<file path="src/rtl/fetch_stall_ctrl_pkg.sv">
// fetch_stall_ctrl_pkg: shared state encodings and constants for the fetch hazard sequencer
package fetch_stall_ctrl_pkg;
    typedef enum logic [2:0] {
        RUN      = 3'd0,
        LU_STALL = 3'd1,
        MC_WAIT  = 3'd2,
        FLUSH    = 3'd3,
        HALT     = 3'd4
    } state_t;

    localparam logic [0:4] REG_ZERO = 5'd0;

    localparam logic [1:0] SR_NONE = 2'd0;
    localparam logic [1:0] SR_LU   = 2'd1;
    localparam logic [1:0] SR_MC   = 2'd2;
    localparam logic [1:0] SR_HALT = 2'd3;
endpackage

</file>
<file path="src/rtl/fetch_stall_ctrl_if.sv">
// fetch_stall_ctrl_if: pipeline-side inputs and stall/flush controls of the hazard sequencer
interface fetch_stall_ctrl_if #(parameter int CNT_W = 16);
    logic [0:4] id_rs1;
    logic [0:4] id_rs2;
    logic id_uses_rs1;
    logic id_uses_rs2;
    logic ex_is_load;
    logic [0:4] ex_rd;
    logic id_is_mc;
    logic mc_done;
    logic ex_redirect;
    logic halt_req;
    logic resume;
    logic stall;
    logic ifid_flush;
    logic idex_bubble;
    logic mc_start;
    logic mc_timeout;
    logic [0:2] state;
    logic [0:CNT_W-1] stall_cycles;

    modport master (
        output id_rs1, id_rs2, id_uses_rs1, id_uses_rs2, ex_is_load, ex_rd,
               id_is_mc, mc_done, ex_redirect, halt_req, resume,
        input  stall, ifid_flush, idex_bubble, mc_start, mc_timeout, state, stall_cycles
    );
    modport slave (
        input  id_rs1, id_rs2, id_uses_rs1, id_uses_rs2, ex_is_load, ex_rd,
               id_is_mc, mc_done, ex_redirect, halt_req, resume,
        output stall, ifid_flush, idex_bubble, mc_start, mc_timeout, state, stall_cycles
    );
endinterface

</file>
<file path="src/rtl/fetch_stall_ctrl_hazard_detect.sv">
// hazard_detect: combinational load-use compare between decode sources and the EX load target
import fetch_stall_ctrl_pkg::*;
module hazard_detect (
    input  logic [0:4] rs1,
    input  logic [0:4] rs2,
    input  logic       uses_rs1,
    input  logic       uses_rs2,
    input  logic       ex_is_load,
    input  logic [0:4] ex_rd,
    output logic       lu
);
    assign lu = ex_is_load && ex_rd != REG_ZERO &&
                ((uses_rs1 && rs1 == ex_rd) || (uses_rs2 && rs2 == ex_rd));
endmodule

</file>
<file path="src/rtl/fetch_stall_ctrl.sv">
// fetch_stall_ctrl: hazard FSM driving fetch stall, IF/ID flush and ID/EX bubble, with MC watchdog
import fetch_stall_ctrl_pkg::*;
module fetch_stall_ctrl #(
    parameter int MC_TIMEOUT = 64,
    parameter int CNT_W      = 16
) (
    input logic clk,
    input logic reset,
    fetch_stall_ctrl_if.slave bus
);
    localparam int WD_W = $clog2(MC_TIMEOUT);

    state_t st;
    logic [WD_W-1:0] wd;
    logic [0:CNT_W-1] cnt;
    logic tmo;
    logic lu;
    logic act;

    hazard_detect u_hd (
        .rs1(bus.id_rs1),
        .rs2(bus.id_rs2),
        .uses_rs1(bus.id_uses_rs1),
        .uses_rs2(bus.id_uses_rs2),
        .ex_is_load(bus.ex_is_load),
        .ex_rd(bus.ex_rd),
        .lu(lu)
    );

    // In RUN the lower-priority actions only fire when no redirect or halt preempts them
    always_comb begin
        act = st == RUN && !bus.ex_redirect && !bus.halt_req;
        bus.mc_start = act && bus.id_is_mc;
        bus.stall = (act && (bus.id_is_mc || lu)) || st == MC_WAIT || st == HALT;
        bus.idex_bubble = (act && !bus.id_is_mc && lu) || st == MC_WAIT || st == HALT || st == FLUSH;
        bus.ifid_flush = st == FLUSH;
    end

    assign bus.state = st;
    assign bus.mc_timeout = tmo;
    assign bus.stall_cycles = cnt;

    always_ff @(posedge clk or negedge reset) begin
        if (!reset) begin
            st <= RUN;
            wd <= '0;
            cnt <= '0;
            tmo <= 1'b0;
        end else begin
            if (bus.stall && cnt != '1)
                cnt <= cnt + 1'b1;
            case (st)
                RUN: begin
                    wd <= '0;
                    st <= bus.ex_redirect ? FLUSH : bus.halt_req ? HALT :
                          bus.id_is_mc ? MC_WAIT : lu ? LU_STALL : RUN;
                end
                LU_STALL: st <= bus.ex_redirect ? FLUSH : bus.halt_req ? HALT : RUN;
                MC_WAIT: begin
                    wd <= wd + 1'b1;
                    if (bus.ex_redirect)
                        st <= FLUSH;
                    else if (bus.mc_done)
                        st <= RUN;
                    else if (wd == WD_W'(MC_TIMEOUT - 1)) begin
                        tmo <= 1'b1;
                        st <= RUN;
                    end
                end
                FLUSH: st <= bus.halt_req ? HALT : RUN;
                HALT: st <= (bus.resume && !bus.halt_req) ? RUN : HALT;
                default: st <= RUN;
            endcase
        end
    end
endmodule

</file>
<file path="src/flat_wrapper.sv">
// flat-port wrapper written by rule: the top's interface ports become plain ports
module fetch_stall_ctrl_flat 
#(
    parameter int MC_TIMEOUT = 64,
    parameter int CNT_W      = 16
)
  (clk, reset, bus_id_rs1, bus_id_rs2, bus_id_uses_rs1, bus_id_uses_rs2, bus_ex_is_load, bus_ex_rd, bus_id_is_mc, bus_mc_done, bus_ex_redirect, bus_halt_req, bus_resume, bus_stall, bus_ifid_flush, bus_idex_bubble, bus_mc_start, bus_mc_timeout, bus_state, bus_stall_cycles);
  fetch_stall_ctrl_if #(.CNT_W(CNT_W)) bus_i ();
  input logic clk;
  input logic reset;
  input wire logic [$bits(bus_i.id_rs1)-1:0] bus_id_rs1;
  input wire logic [$bits(bus_i.id_rs2)-1:0] bus_id_rs2;
  input wire logic [$bits(bus_i.id_uses_rs1)-1:0] bus_id_uses_rs1;
  input wire logic [$bits(bus_i.id_uses_rs2)-1:0] bus_id_uses_rs2;
  input wire logic [$bits(bus_i.ex_is_load)-1:0] bus_ex_is_load;
  input wire logic [$bits(bus_i.ex_rd)-1:0] bus_ex_rd;
  input wire logic [$bits(bus_i.id_is_mc)-1:0] bus_id_is_mc;
  input wire logic [$bits(bus_i.mc_done)-1:0] bus_mc_done;
  input wire logic [$bits(bus_i.ex_redirect)-1:0] bus_ex_redirect;
  input wire logic [$bits(bus_i.halt_req)-1:0] bus_halt_req;
  input wire logic [$bits(bus_i.resume)-1:0] bus_resume;
  output wire logic [$bits(bus_i.stall)-1:0] bus_stall;
  output wire logic [$bits(bus_i.ifid_flush)-1:0] bus_ifid_flush;
  output wire logic [$bits(bus_i.idex_bubble)-1:0] bus_idex_bubble;
  output wire logic [$bits(bus_i.mc_start)-1:0] bus_mc_start;
  output wire logic [$bits(bus_i.mc_timeout)-1:0] bus_mc_timeout;
  output wire logic [$bits(bus_i.state)-1:0] bus_state;
  output wire logic [$bits(bus_i.stall_cycles)-1:0] bus_stall_cycles;
  assign bus_i.id_rs1 = bus_id_rs1;
  assign bus_i.id_rs2 = bus_id_rs2;
  assign bus_i.id_uses_rs1 = bus_id_uses_rs1;
  assign bus_i.id_uses_rs2 = bus_id_uses_rs2;
  assign bus_i.ex_is_load = bus_ex_is_load;
  assign bus_i.ex_rd = bus_ex_rd;
  assign bus_i.id_is_mc = bus_id_is_mc;
  assign bus_i.mc_done = bus_mc_done;
  assign bus_i.ex_redirect = bus_ex_redirect;
  assign bus_i.halt_req = bus_halt_req;
  assign bus_i.resume = bus_resume;
  assign bus_stall = bus_i.stall;
  assign bus_ifid_flush = bus_i.ifid_flush;
  assign bus_idex_bubble = bus_i.idex_bubble;
  assign bus_mc_start = bus_i.mc_start;
  assign bus_mc_timeout = bus_i.mc_timeout;
  assign bus_state = bus_i.state;
  assign bus_stall_cycles = bus_i.stall_cycles;
  fetch_stall_ctrl #(.MC_TIMEOUT(MC_TIMEOUT), .CNT_W(CNT_W)) u_core (.clk(clk), .reset(reset), .bus(bus_i));
endmodule
</file>
<file path="config.mk">
export PLATFORM = asap7
export DESIGN_NAME = fetch_stall_ctrl_flat
export DESIGN_NICKNAME = d
export VERILOG_FILES = /design/src/rtl/fetch_stall_ctrl_pkg.sv /design/src/rtl/fetch_stall_ctrl_if.sv /design/src/rtl/fetch_stall_ctrl_hazard_detect.sv /design/src/rtl/fetch_stall_ctrl.sv /design/src/flat_wrapper.sv
export SDC_FILE = /design/constraint.sdc
export NUM_CORES = 1
export LEC_CHECK = 0
export BUFFER_PORTS_ARGS = -buffer_cell BUFx2_ASAP7_75t_R
export CAP_MARGIN = 20
export CORE_ASPECT_RATIO = 0.7
export CORE_MARGIN = 2.5
export CORE_UTILIZATION = 60
export CORNER = TC
export CTS_BUF_LIST = BUFx2_ASAP7_75t_R BUFx4_ASAP7_75t_R BUFx8_ASAP7_75t_R
export CTS_CLUSTER_DIAMETER = 25
export CTS_CLUSTER_SIZE = 24
export DETAILED_ROUTE_END_ITERATION = 7
export PLACE_DENSITY = 0.9
export SETUP_SLACK_MARGIN = 5.0
export SLEW_MARGIN = 40
export SYNTH_ARGS = -nofsm -noshare
export SYNTH_HDL_FRONTEND = slang
export SYNTH_SLANG_ARGS = --single-unit
</file>
<file path="constraint.sdc">
# times in ps, capacitances in fF
create_clock -name clk -period 708 [get_ports clk]
set_input_delay 141.6 -clock clk [delete_from_list [all_inputs] [get_ports clk]]
set_output_delay 141.6 -clock clk [all_outputs]
set_load 5 [all_outputs]
</file>
==> results of run 1 <==
[cell families after synthesis]
logic type	share of synthesized area
xor+xnor	0.133
buf+inv	0.0762
compound gates	0.166
simple gates	0.224
other cells	0.00177
flops	0.399
[worst reg2reg max path, stage by stage, from the launching register on]
cell	delay, ps
DFFASRHQNx1_ASAP7_75t_R	86
INVx1_ASAP7_75t_R	55
OR5x1_ASAP7_75t_R	65
AOI22x1_ASAP7_75t_R	20
AO21x2_ASAP7_75t_R	40
AND3x1_ASAP7_75t_R	43
XNOR2x1_ASAP7_75t_R	25
[power breakdown]
group	internal [W]	leakage, nW	total [W]	switching, W
combinational	0.0000582	15.7	0.000145	0.0000868
sequential	0.0000598	4.66	0.0000800	0.0000202
clock	0.00000504	0.281	0.0000189	0.0000139
total	0.000123	20.6	0.000244	0.000121
[cell type report]
type,instances,area (um^2)
Multi-Input combinational cell,113,12.9
Timing Repair Buffer,48,3.50
Fill cell,210,8.88
Clock buffer,3,0.219
Sequential cell,26,9.86
Tie cell,26,1.14
Clock inverter,1,0.0729
Tap cell,38,1.11
Inverter,31,1.37
[flip-flops by register name, summed over array words and instances, names as in the netlist]
register,flops
u_core.bus.mc_timeout,1
u_core.bus.state,3
u_core.wd,6
u_core.bus.stall_cycles,16
[final timing paths]
check,slack [ps],cells after the start,end,from
max,209,6,bus_stall,u_core.bus.state[1]$_DFFE_PN0P_
min in group asynchronous,98,1,u_core.bus.stall_cycles[15]$_DFFE_PN0P_,reset
max reg2reg,355,6,u_core.bus.stall_cycles[10]$_DFFE_PN0P_,u_core.bus.state[1]$_DFFE_PN0P_
min reg2reg,53,1,u_core.bus.mc_timeout$_DFFE_PN0P_,u_core.bus.mc_timeout$_DFFE_PN0P_
max in group asynchronous,581,1,u_core.bus.stall_cycles[5]$_DFFE_PN0P_,reset
min,53,1,u_core.bus.mc_timeout$_DFFE_PN0P_,u_core.bus.mc_timeout$_DFFE_PN0P_
[through the flow]
stage / util / total power (W) / hold WS (ps) / setup slack, ps / cells
finish: 0.773 / 0.000244 / 53.2 / 209 / 286
global placement: 0.765 / 0.000225 / 55.8 / 224 / 282
floorplan: - / 0.000203 / 53.7 / 259 / 200
CTS: 0.773 / 0.000245 / 53.6 / 208 / 286
detailed placement: 0.765 / 0.000227 / 56.3 / 221 / 282
global route: 0.773 / 0.000253 / 57.2 / 189 / 286
[layer usage]
metal  up-vias  GRT usage
M7           -          0
M1         709          -
M4          24     0.0457
M5           0     0.0120
M2        1011      0.100
M6           0          0
M3         163     0.0883
[layout by cell type (no fill, tap or decap), types with 6 or more instances in the layout]
cell | synthesis | layout
INVx1_ASAP7_75t_R | 30 | 30
XNOR2x2_ASAP7_75t_R | 14 | 14
AO21x1_ASAP7_75t_R | 9 | 9
NOR2x1_ASAP7_75t_R | 9 | 9
TIEHIx1_ASAP7_75t_R | 1 | 26
OA21x2_ASAP7_75t_R | 7 | 7
OR4x1_ASAP7_75t_R | 6 | 6
BUFx2_ASAP7_75t_R | 1 | 51
DFFASRHQNx1_ASAP7_75t_R | 26 | 26
AND3x1_ASAP7_75t_R | 10 | 10
NAND2x1_ASAP7_75t_R | 6 | 6
==> impl_results.md, run 1 <==
- Via count of the first global-routing pass: 1,746
- Maximum clock path buffer count: 2
- Buffers added on ports: 48
- Critical path's top delay family: buffers and inverters
- Mapped Avg Cell Area: roughly 0.14 um^2
- Sum of routed wire length over all layers: 540 um
- Post-synth top area share: 0.399
- Worst Tran Pin Value: 115 ps
- Warnings from Yosys: 1
- Slew Limit Fails: 0
- Relative slew slack: 0.642
- Number of nets with antenna violations after routing: 0
- Critical path cell sequence: INVx1, OR5x1, INVx2, AOI221x1, INVx1, BUFx2
- Wire length of the first global-routing pass: 872 um
- Total of endpoints with negative setup slack in the final report: 0
- Area of the mapped netlist: 24.7 um^2
- Number of synthesized register bits: 26
- Area growth from synthesis to final layout: 22.2%
- Total routed wire length on the M2 layer: 171 um
- Tmin final: ~500 ps
- Sink Count: 26
- Cts hold-fix bufs: 0
- Synth cell types: 34
- Standard-cell rows: 19
- Count of buffer and inverter cells on the critical path: 4
- RSZ-0062 raised after global routing: no
- DR WL M4: 107 um
- Library cell contributing the largest single delay on the critical path: DFFASRHQNx1_ASAP7_75t_R
- Main area contributors after synthesis: DFFASRHQNx1_ASAP7_75t_R 40%, XNOR2x2_ASAP7_75t_R 9.1%, INVx1_ASAP7_75t_R 5.3%, AND3x1_ASAP7_75t_R 3.5%, XNOR2x1_ASAP7_75t_R 3.5%
- Clock Root Buffer: BUFx2_ASAP7_75t_R
- Maximum net fanout on the critical path: 14
- Critical path's largest stage delay: roughly 86 ps
- Antenna Cells: 0
- Static Leakage: 20.6 nW
- Sum of overflow across all layers after global routing: 0
- Max Clock Skew: 5.67 ps
- Post-route setup TNS: 0 ps
- Critical Setup Path Class: reg2out
- Result of the run: complete, no violations
- Die Outline Area: 131 um^2
- Final design area excluding fillers: 30.2 um^2
- Required arrival time at the worst endpoint: 566 ps
- Global-route usage over all layers: 0.0499
- Clock Pin Slew Worst Setup and Hold Paths: 45 ps
- Post-layout net count: 274
- CTS tree: built
- Router iterations before antenna repair: 2
- Leading cell type by number of instances after synthesis: INVx1_ASAP7_75t_R
- Number of levels in the clock H-tree: 1
- Initial core utilization: 0.632
- Pin count of the biggest net entering global routing: 27
- Number of buffers created by CTS: 3
- Overall die height: 10.4 um
- Share of flip-flops with an asynchronous set or reset after synthesis: 1.00
- Maxcap violations: 0
- Boundary pin count: between 40 and 50
- Most used standard cells in the synthesized netlist: 30 x INVx1_ASAP7_75t_R, 26 x DFFASRHQNx1_ASAP7_75t_R, 14 x XNOR2x2_ASAP7_75t_R, 10 x AND3x1_ASAP7_75t_R
- Highest Signal Layer: M5
- Main flop type after synthesis: DFFASRHQNx1_ASAP7_75t_R
- Setup Buffers After CTS: 0
- Instance area at placement: 29.9 um^2
- CP startpoint kind: flop
- Width of the chip: around 13 um
- Most numerous cell on the critical path: INVx1_ASAP7_75t_R
- Tightest Hold Check Type: reg2reg
- Crit share post-route: 0.705
- Final Hold Violating Endpoints: 0
- Peak VDD IR: 2.25 mV
- Via density per instance: 6.67
- Detailed Route Iter0 Violations: 66
- Fmax: 2.00 GHz
- RD Place Congestion: 0.555
- Worst-skew pair later-pin latency: ~53 ps
- Share of layout cells above drive strength 1: 0.351
- P per Cell Area: around 8000 nW/um^2
- Average wire length per cell after detail routing: roughly 1.9 um
- Resize count post-CTS: 0
- Detailed-route via count: roughly 1,900
- Post-synthesis cell count: 175
- Kind of end point of the critical path: output pin
- Worst EP arrival: 357 ps
- Biggest area consumer among synthesized cells: DFFASRHQNx1_ASAP7_75t_R
- Drc violations: 0
- Post-DP HPWL: 456 um
- Sequential share of the synthesized area: 0.399
- CORE AREA: about 39 um^2
- Length of routed M3 wiring: 241 um
Power figures use the tool's default switching activity.
==> inputs of run 2 (changes only) <==
--- a/config.mk
+++ b/config.mk
@@ -9,13 +9,13 @@
 export CAP_MARGIN = 20
 export CORE_ASPECT_RATIO = 0.7
 export CORE_MARGIN = 2.5
-export CORE_UTILIZATION = 60
+export CORE_UTILIZATION = 50
 export CORNER = TC
 export CTS_BUF_LIST = BUFx2_ASAP7_75t_R BUFx4_ASAP7_75t_R BUFx8_ASAP7_75t_R
 export CTS_CLUSTER_DIAMETER = 25
 export CTS_CLUSTER_SIZE = 24
 export DETAILED_ROUTE_END_ITERATION = 7
-export PLACE_DENSITY = 0.9
+export PLACE_DENSITY = 0.8
 export SETUP_SLACK_MARGIN = 5.0
 export SLEW_MARGIN = 40
 export SYNTH_ARGS = -nofsm -noshare
==> constraint.sdc (replaced) <==
# times in ps, capacitances in fF
create_clock -name clk -period 450 [get_ports clk]
set_input_delay 90 -clock clk [delete_from_list [all_inputs] [get_ports clk]]
set_output_delay 90 -clock clk [all_outputs]
set_load 5 [all_outputs]
==> run 2 against run 1 <==
Against the previous run:
- sequential share of layout area fell by 0.22 points
- routed wire length fell by 2.2%
- total power rose by 58%
- first-iteration DRC count fell by 39%
- clock power rose by 54%
- core utilization fell by 13 points
- design area rose by 0.68%
- die area rose by 11%
- non-clock buffer count rose by 1
- critical endpoint unchanged
- largest cell class unchanged
==> impl_results.md, run 2 (synthesized netlist as in run 1, its figures left out) <==
- Post-route setup TNS: 0 ps
- Die Outline Area: 146 um^2
- Number of nets with antenna violations after routing: 0
- Worst hold slack across all endpoints: around 46 ps
- Router iterations before antenna repair: 4
- Area growth from synthesis to final layout: 23.0%
- RD Place Congestion: between 0.5 and 0.6
- Clock Root Buffer: BUFx2_ASAP7_75t_R
- Number of levels in the clock H-tree: 1
- Cts hold-fix bufs: 0
- Pin count of the biggest net entering global routing: 27
- Critical path cell sequence: NAND2x2, OR5x1, INVx2, AOI221x1, INVx1, BUFx2
- Number of buffers created by CTS: 3
- Final design area excluding fillers: slightly above 30 um^2
- Via count of the first global-routing pass: 1,714
- Share of layout cells above drive strength 1: 0.353
- Maxcap violations: 0
- Commonest non-fill, non-tap cell in the layout: BUFx2_ASAP7_75t_R
- Library cell contributing the largest single delay on the critical path: DFFASRHQNx1_ASAP7_75t_R
- CTS tree: built
- Final Hold Violating Endpoints: 0
- Detailed Route Iter0 Violations: 40
- Static Leakage: 20.7 nW
- Critical Setup Path Class: reg2out
- Antenna Cells: 0
- Sink Count: 26
- Dpl ws: 63.5 ps
- Post-layout net count: roughly 280
- Global-route usage over all layers: 0.0440
- Worst-skew pair later-pin latency: 52 ps
- Kind of end point of the critical path: output pin
- Average wire length per cell after detail routing: 1.81 um
- Overall die height: 10.9 um
- Max Clock Skew: 5.18 ps
- Wire length of the first global-routing pass: 849 um
- Buffers added on ports: between 40 and 50
- Width of the chip: 13.4 um
- Via density per instance: 6.22
- Relative slew slack: 0.652
- Largest register FFs: 16
- Detailed-route via count: 1,810
- Boundary pin count: 49
- Standard-cell rows: 21
- RSZ-0062 raised after global routing: no
- Peak VDD IR: 4.24 mV
- CP startpoint kind: flop
- Tmin final: 432 ps
- Required arrival time at the worst endpoint: 360 ps
- Worst EP arrival: 342 ps
- Final setup margin: approximately 18 ps
- Crit share post-route: 0.960
- Clock Pin Slew Worst Setup and Hold Paths: 45 ps
- Result of the run: complete, no violations
- Sum of overflow across all layers after global routing: 0
- P per Cell Area: 12,700 nW/um^2
- Origin of the critical flop-to-flop path: u_core.bus.state[0]$_DFFE_PN0P_
- Initial core utilization: 0.524
- Resize count post-CTS: 0
- Fmax: between 2 and 2.5 GHz
- Tightest Hold Check Type: in2async
- Slew Limit Fails: 0
- Final Non-Filler Cells: 291
- Total of endpoints with negative setup slack in the final report: 0
- Instance area at placement: 30.1 um^2
- Drc violations: 0
- Cell count after placement: 287
- Launch point of the critical path: u_core.bus.state[0]$_DFFE_PN0P_
- Sum of routed wire length over all layers: 528 um
- Maximum clock path buffer count: 2
- Maximum net fanout on the critical path: 9
- Leading cell types in the layout, fill and taps excluded: 51 x BUFx2_ASAP7_75t_R, 30 x INVx1_ASAP7_75t_R, 26 x DFFASRHQNx1_ASAP7_75t_R, 26 x TIEHIx1_ASAP7_75t_R, 14 x XNOR2x2_ASAP7_75t_R
- CORE AREA: between 40 and 50 um^2
- Critical path's largest stage delay: 98 ps
- Post-DP HPWL: 448 um
- Setup Buffers After CTS: 0
- Worst Tran Pin Value: ~110 ps
run 2: cell count changes in the layout (fill, tap and decap cells not counted):
cell,before,now
BUFx3_ASAP7_75t_R,0,1
run 2: routing by layer:
metal / routed length [um] / track usage
M7: 0 / 0
M6: 0 / 0
M5: 20 / 0.0145
M4: 89 / 0.0361
M3: 238 / 0.0793
M2: 181 / 0.0875
run 2: per-stage QoR:
step / total power [W] / util
floorplan: 0.000320 / -
CTS: 0.000387 / 0.644
global placement: 0.000357 / 0.638
global route: 0.000401 / 0.644
detailed placement: 0.000360 / 0.638
finish: 0.000385 / 0.644
run 2: final cells by class:
| type | instances | area, um^2 |
|---|---|---|
| inverters | 31 | 1.37 |
| fillers | 274 | 16.8 |
| well taps | 42 | 1.22 |
| tie cells | 26 | 1.14 |
| repair buffers | 49 | 3.59 |
| clock buffers | 3 | 0.219 |
| multi-input cells | 113 | 12.9 |
| flip-flops and latches | 26 | 9.86 |
| clock inverters | 1 | 0.0729 |
run 2: worst max-delay path, delay by kind of cell, from the launching register on:
kind | cells | cell delay (ps)
flip-flops | 1 | 98
AO/OA/AOI/OAI | 1 | 35
buffers and inverters | 3 | 65
AND/OR/NAND/NOR | 2 | 89
run 2: report_power, final:
part	switching, W	internal [W]
combinational	0.000137	0.0000931
clock	0.0000212	0.00000792
sequential	0.0000320	0.0000942
total	0.000190	0.000195
run 2: path summary, 6_finish.rpt:
check | endpoint | slack, ps | depth (start not counted)
min | u_core.bus.stall_cycles[14]$_DFFE_PN0P_ | 46 | 1
max reg2reg | u_core.bus.stall_cycles[2]$_DFFE_PN0P_ | 115 | 6
min in group clk | u_core.bus.mc_timeout$_DFFE_PN0P_ | 54 | 1
max in group asynchronous | u_core.bus.stall_cycles[6]$_DFFE_PN0P_ | 375 | 1
max | bus_stall | 18 | 6
min reg2reg | u_core.bus.mc_timeout$_DFFE_PN0P_ | 54 | 1
==> inputs of run 3 (changes only) <==
--- a/config.mk
+++ b/config.mk
@@ -16,6 +16,7 @@
 export CTS_CLUSTER_SIZE = 24
 export DETAILED_ROUTE_END_ITERATION = 7
 export PLACE_DENSITY = 0.8
+export REMOVE_ABC_BUFFERS = 1
 export SETUP_SLACK_MARGIN = 5.0
 export SLEW_MARGIN = 40
 export SYNTH_ARGS = -nofsm -noshare
==> run 3 against run 2 <==
Against the previous run:
- sequential share of layout area unchanged
- highest routed layer unchanged
- setup slack improved by 1.4 ps
- largest cell class unchanged
- clock skew grew 1.0 ps
- maximum frequency is 0.33% higher
==> impl_results.md, run 3 (synthesized netlist as in run 1, its figures left out) <==
- Wire length of the first global-routing pass: 849 um
- Most crowded layer after global routing: M2
- Required arrival time at the worst endpoint: between 300 and 400 ps
- Resize count post-CTS: 0
- Number of buffers created by CTS: 3
- Maximum clock path buffer count: 2
- Maximum net fanout on the critical path: 9
- Relative slew slack: 0.641
- Worst EP arrival: 340 ps
- Critical Setup Path Class: reg2out
- Kind of end point of the critical path: output pin
- Die Outline Area: 146 um^2
- Global-route usage over all layers: 0.0437
- Sum of routed wire length over all layers: about 520 um
- Depth of the worst register-to-register path: 6
- Via density per instance: approximately 6.3
- Max Clock Skew: 6.20 ps
- Filler Cells Inserted: between 200 and 300
- Final Hold Violating Endpoints: 0
- Overall die height: 10.9 um
- Average wire length per cell after detail routing: 1.79 um
- CORE AREA: 47.2 um^2
- Length of routed M3 wiring: 232 um
- Sum of overflow across all layers after global routing: 0
- Total of endpoints with negative setup slack in the final report: 0
- Standard-cell rows: 21
- Global Route M3 Usage: 0.0786
- Initial core utilization: 0.524
- Sink Count: 26
- Worst-skew pair later-pin latency: approximately 53 ps
- Number of levels in the clock H-tree: 1
- Commonest non-fill, non-tap cell in the layout: BUFx2_ASAP7_75t_R
- Setup Buffers After CTS: 0
- Clock Pin Slew Worst Setup and Hold Paths: roughly 48 ps
- RSZ-0062 raised after global routing: no
- Tmin final: approximately 430 ps
- RD Place Congestion: between 0.5 and 0.6
- Slew Limit Fails: 0
- Pin count of the biggest net entering global routing: 27
- P per Cell Area: approximately 13,000 nW/um^2
- Fmax: 2.32 GHz
- Buffers added on ports: 48
- Share of the core filled with cells: 0.644
- Leading cell types in the layout, fill and taps excluded: 51 x BUFx2_ASAP7_75t_R, 30 x INVx1_ASAP7_75t_R, 26 x DFFASRHQNx1_ASAP7_75t_R, 26 x TIEHIx1_ASAP7_75t_R, 14 x XNOR2x2_ASAP7_75t_R
- Drc violations: 0
- Maxcap violations: 0
- Number of nets with antenna violations after routing: 0
- Worst Tran Pin Value: 115 ps
- Static Leakage: 20.7 nW
- Area growth from synthesis to final layout: 23.0%
- Detailed Route Iter0 Violations: 23
- Peak VDD IR: 4.27 mV
- Width of the chip: approximately 13 um
- Antenna Cells: 0
- Share of layout cells above drive strength 1: 0.353
- CTS tree: built
- Global routing usage on M2: 0.0885
- Detailed-route via count: 1,821
- Result of the run: complete, no violations
- DR WL M4: just under 90 um
- Router iterations before antenna repair: 3
- CP startpoint kind: flop
- GRT M4 Usage: 0.0388
- Cts hold-fix bufs: 0
- Crit share post-route: 0.956
- Post-route setup TNS: 0 ps
- Tightest Hold Check Type: in2async
- Largest register FFs: 16
- Via count of the first global-routing pass: 1,680
- Worst hold slack across all endpoints: 45.2 ps
- Clock Root Buffer: BUFx2_ASAP7_75t_R
- Boundary pin count: 49
- Post-DP HPWL: 441 um
- Total routed wire length on the M2 layer: 180 um
- Post-layout net count: approximately 280
run 3: cell counts in the layout (fill, tap and decap cells not counted):
No cell type changed its count.
run 3: layer usage:
layer	part of all wire	up-vias
M7	0	-
M4	0.17	23
M2	0.35	970
M1	-	712
M5	0.035	0
M3	0.45	116
M6	0	0
run 3: path summary, 6_finish.rpt:
kind                                                               end  slack (ps)                               from
worst min-delay path            u_core.bus.stall_cycles[9]$_DFFE_PN0P_          45                              reset
worst max register to register  u_core.bus.stall_cycles[2]$_DFFE_PN0P_         115    u_core.bus.state[0]$_DFFE_PN0P_
max in group asynchronous              u_core.bus.state[2]$_DFFE_PN0P_         374                              reset
min in group clk                     u_core.bus.mc_timeout$_DFFE_PN0P_          54                        bus_mc_done
worst min register to register       u_core.bus.mc_timeout$_DFFE_PN0P_          54  u_core.bus.mc_timeout$_DFFE_PN0P_
worst max-delay path                                         bus_stall          20    u_core.bus.state[0]$_DFFE_PN0P_
run 3: power by group:
group | switching (W) | internal (W) | total [W]
Combinational | 0.000135 | 0.0000932 | 0.000228
Clock | 0.0000220 | 0.00000793 | 0.0000300
Sequential | 0.0000320 | 0.0000941 | 0.000126
Total | 0.000189 | 0.000195 | 0.000384
run 3: area by class of cell:
class | count | area [um^2] | share of cell area
clock buffer | 3 | 0.219 | 0.00720
clock inverter | 1 | 0.0729 | 0.00240
inverter | 31 | 1.37 | 0.0451
multi-input combinational | 113 | 12.9 | 0.425
sequential | 26 | 9.86 | 0.324
tap | 42 | 1.22 | 0.0403
tie | 26 | 1.14 | 0.0374
timing repair buffer | 49 | 3.59 | 0.118
run 3: metrics by stage:
step	setup WS [ps]	instances	power [W]	area, um^2
after global routing	6.27	291	0.000400	30.4
final	19.6	291	0.000384	30.4
after detailed placement	65.5	287	0.000360	30.1
after global placement	68.9	287	0.000357	30.1
after floorplan	60.0	196	0.000305	25.3
after CTS	19.2	291	0.000388	30.4
run 3: worst max-delay path: stages, from the launching register on:
cell,delay (ps)
DFFASRHQNx1_ASAP7_75t_R,99
NAND2x2_ASAP7_75t_R,28
OR5x1_ASAP7_75t_R,61
INVx2_ASAP7_75t_R,14
AOI221x1_ASAP7_75t_R,33
INVx1_ASAP7_75t_R,20
BUFx2_ASAP7_75t_R,31
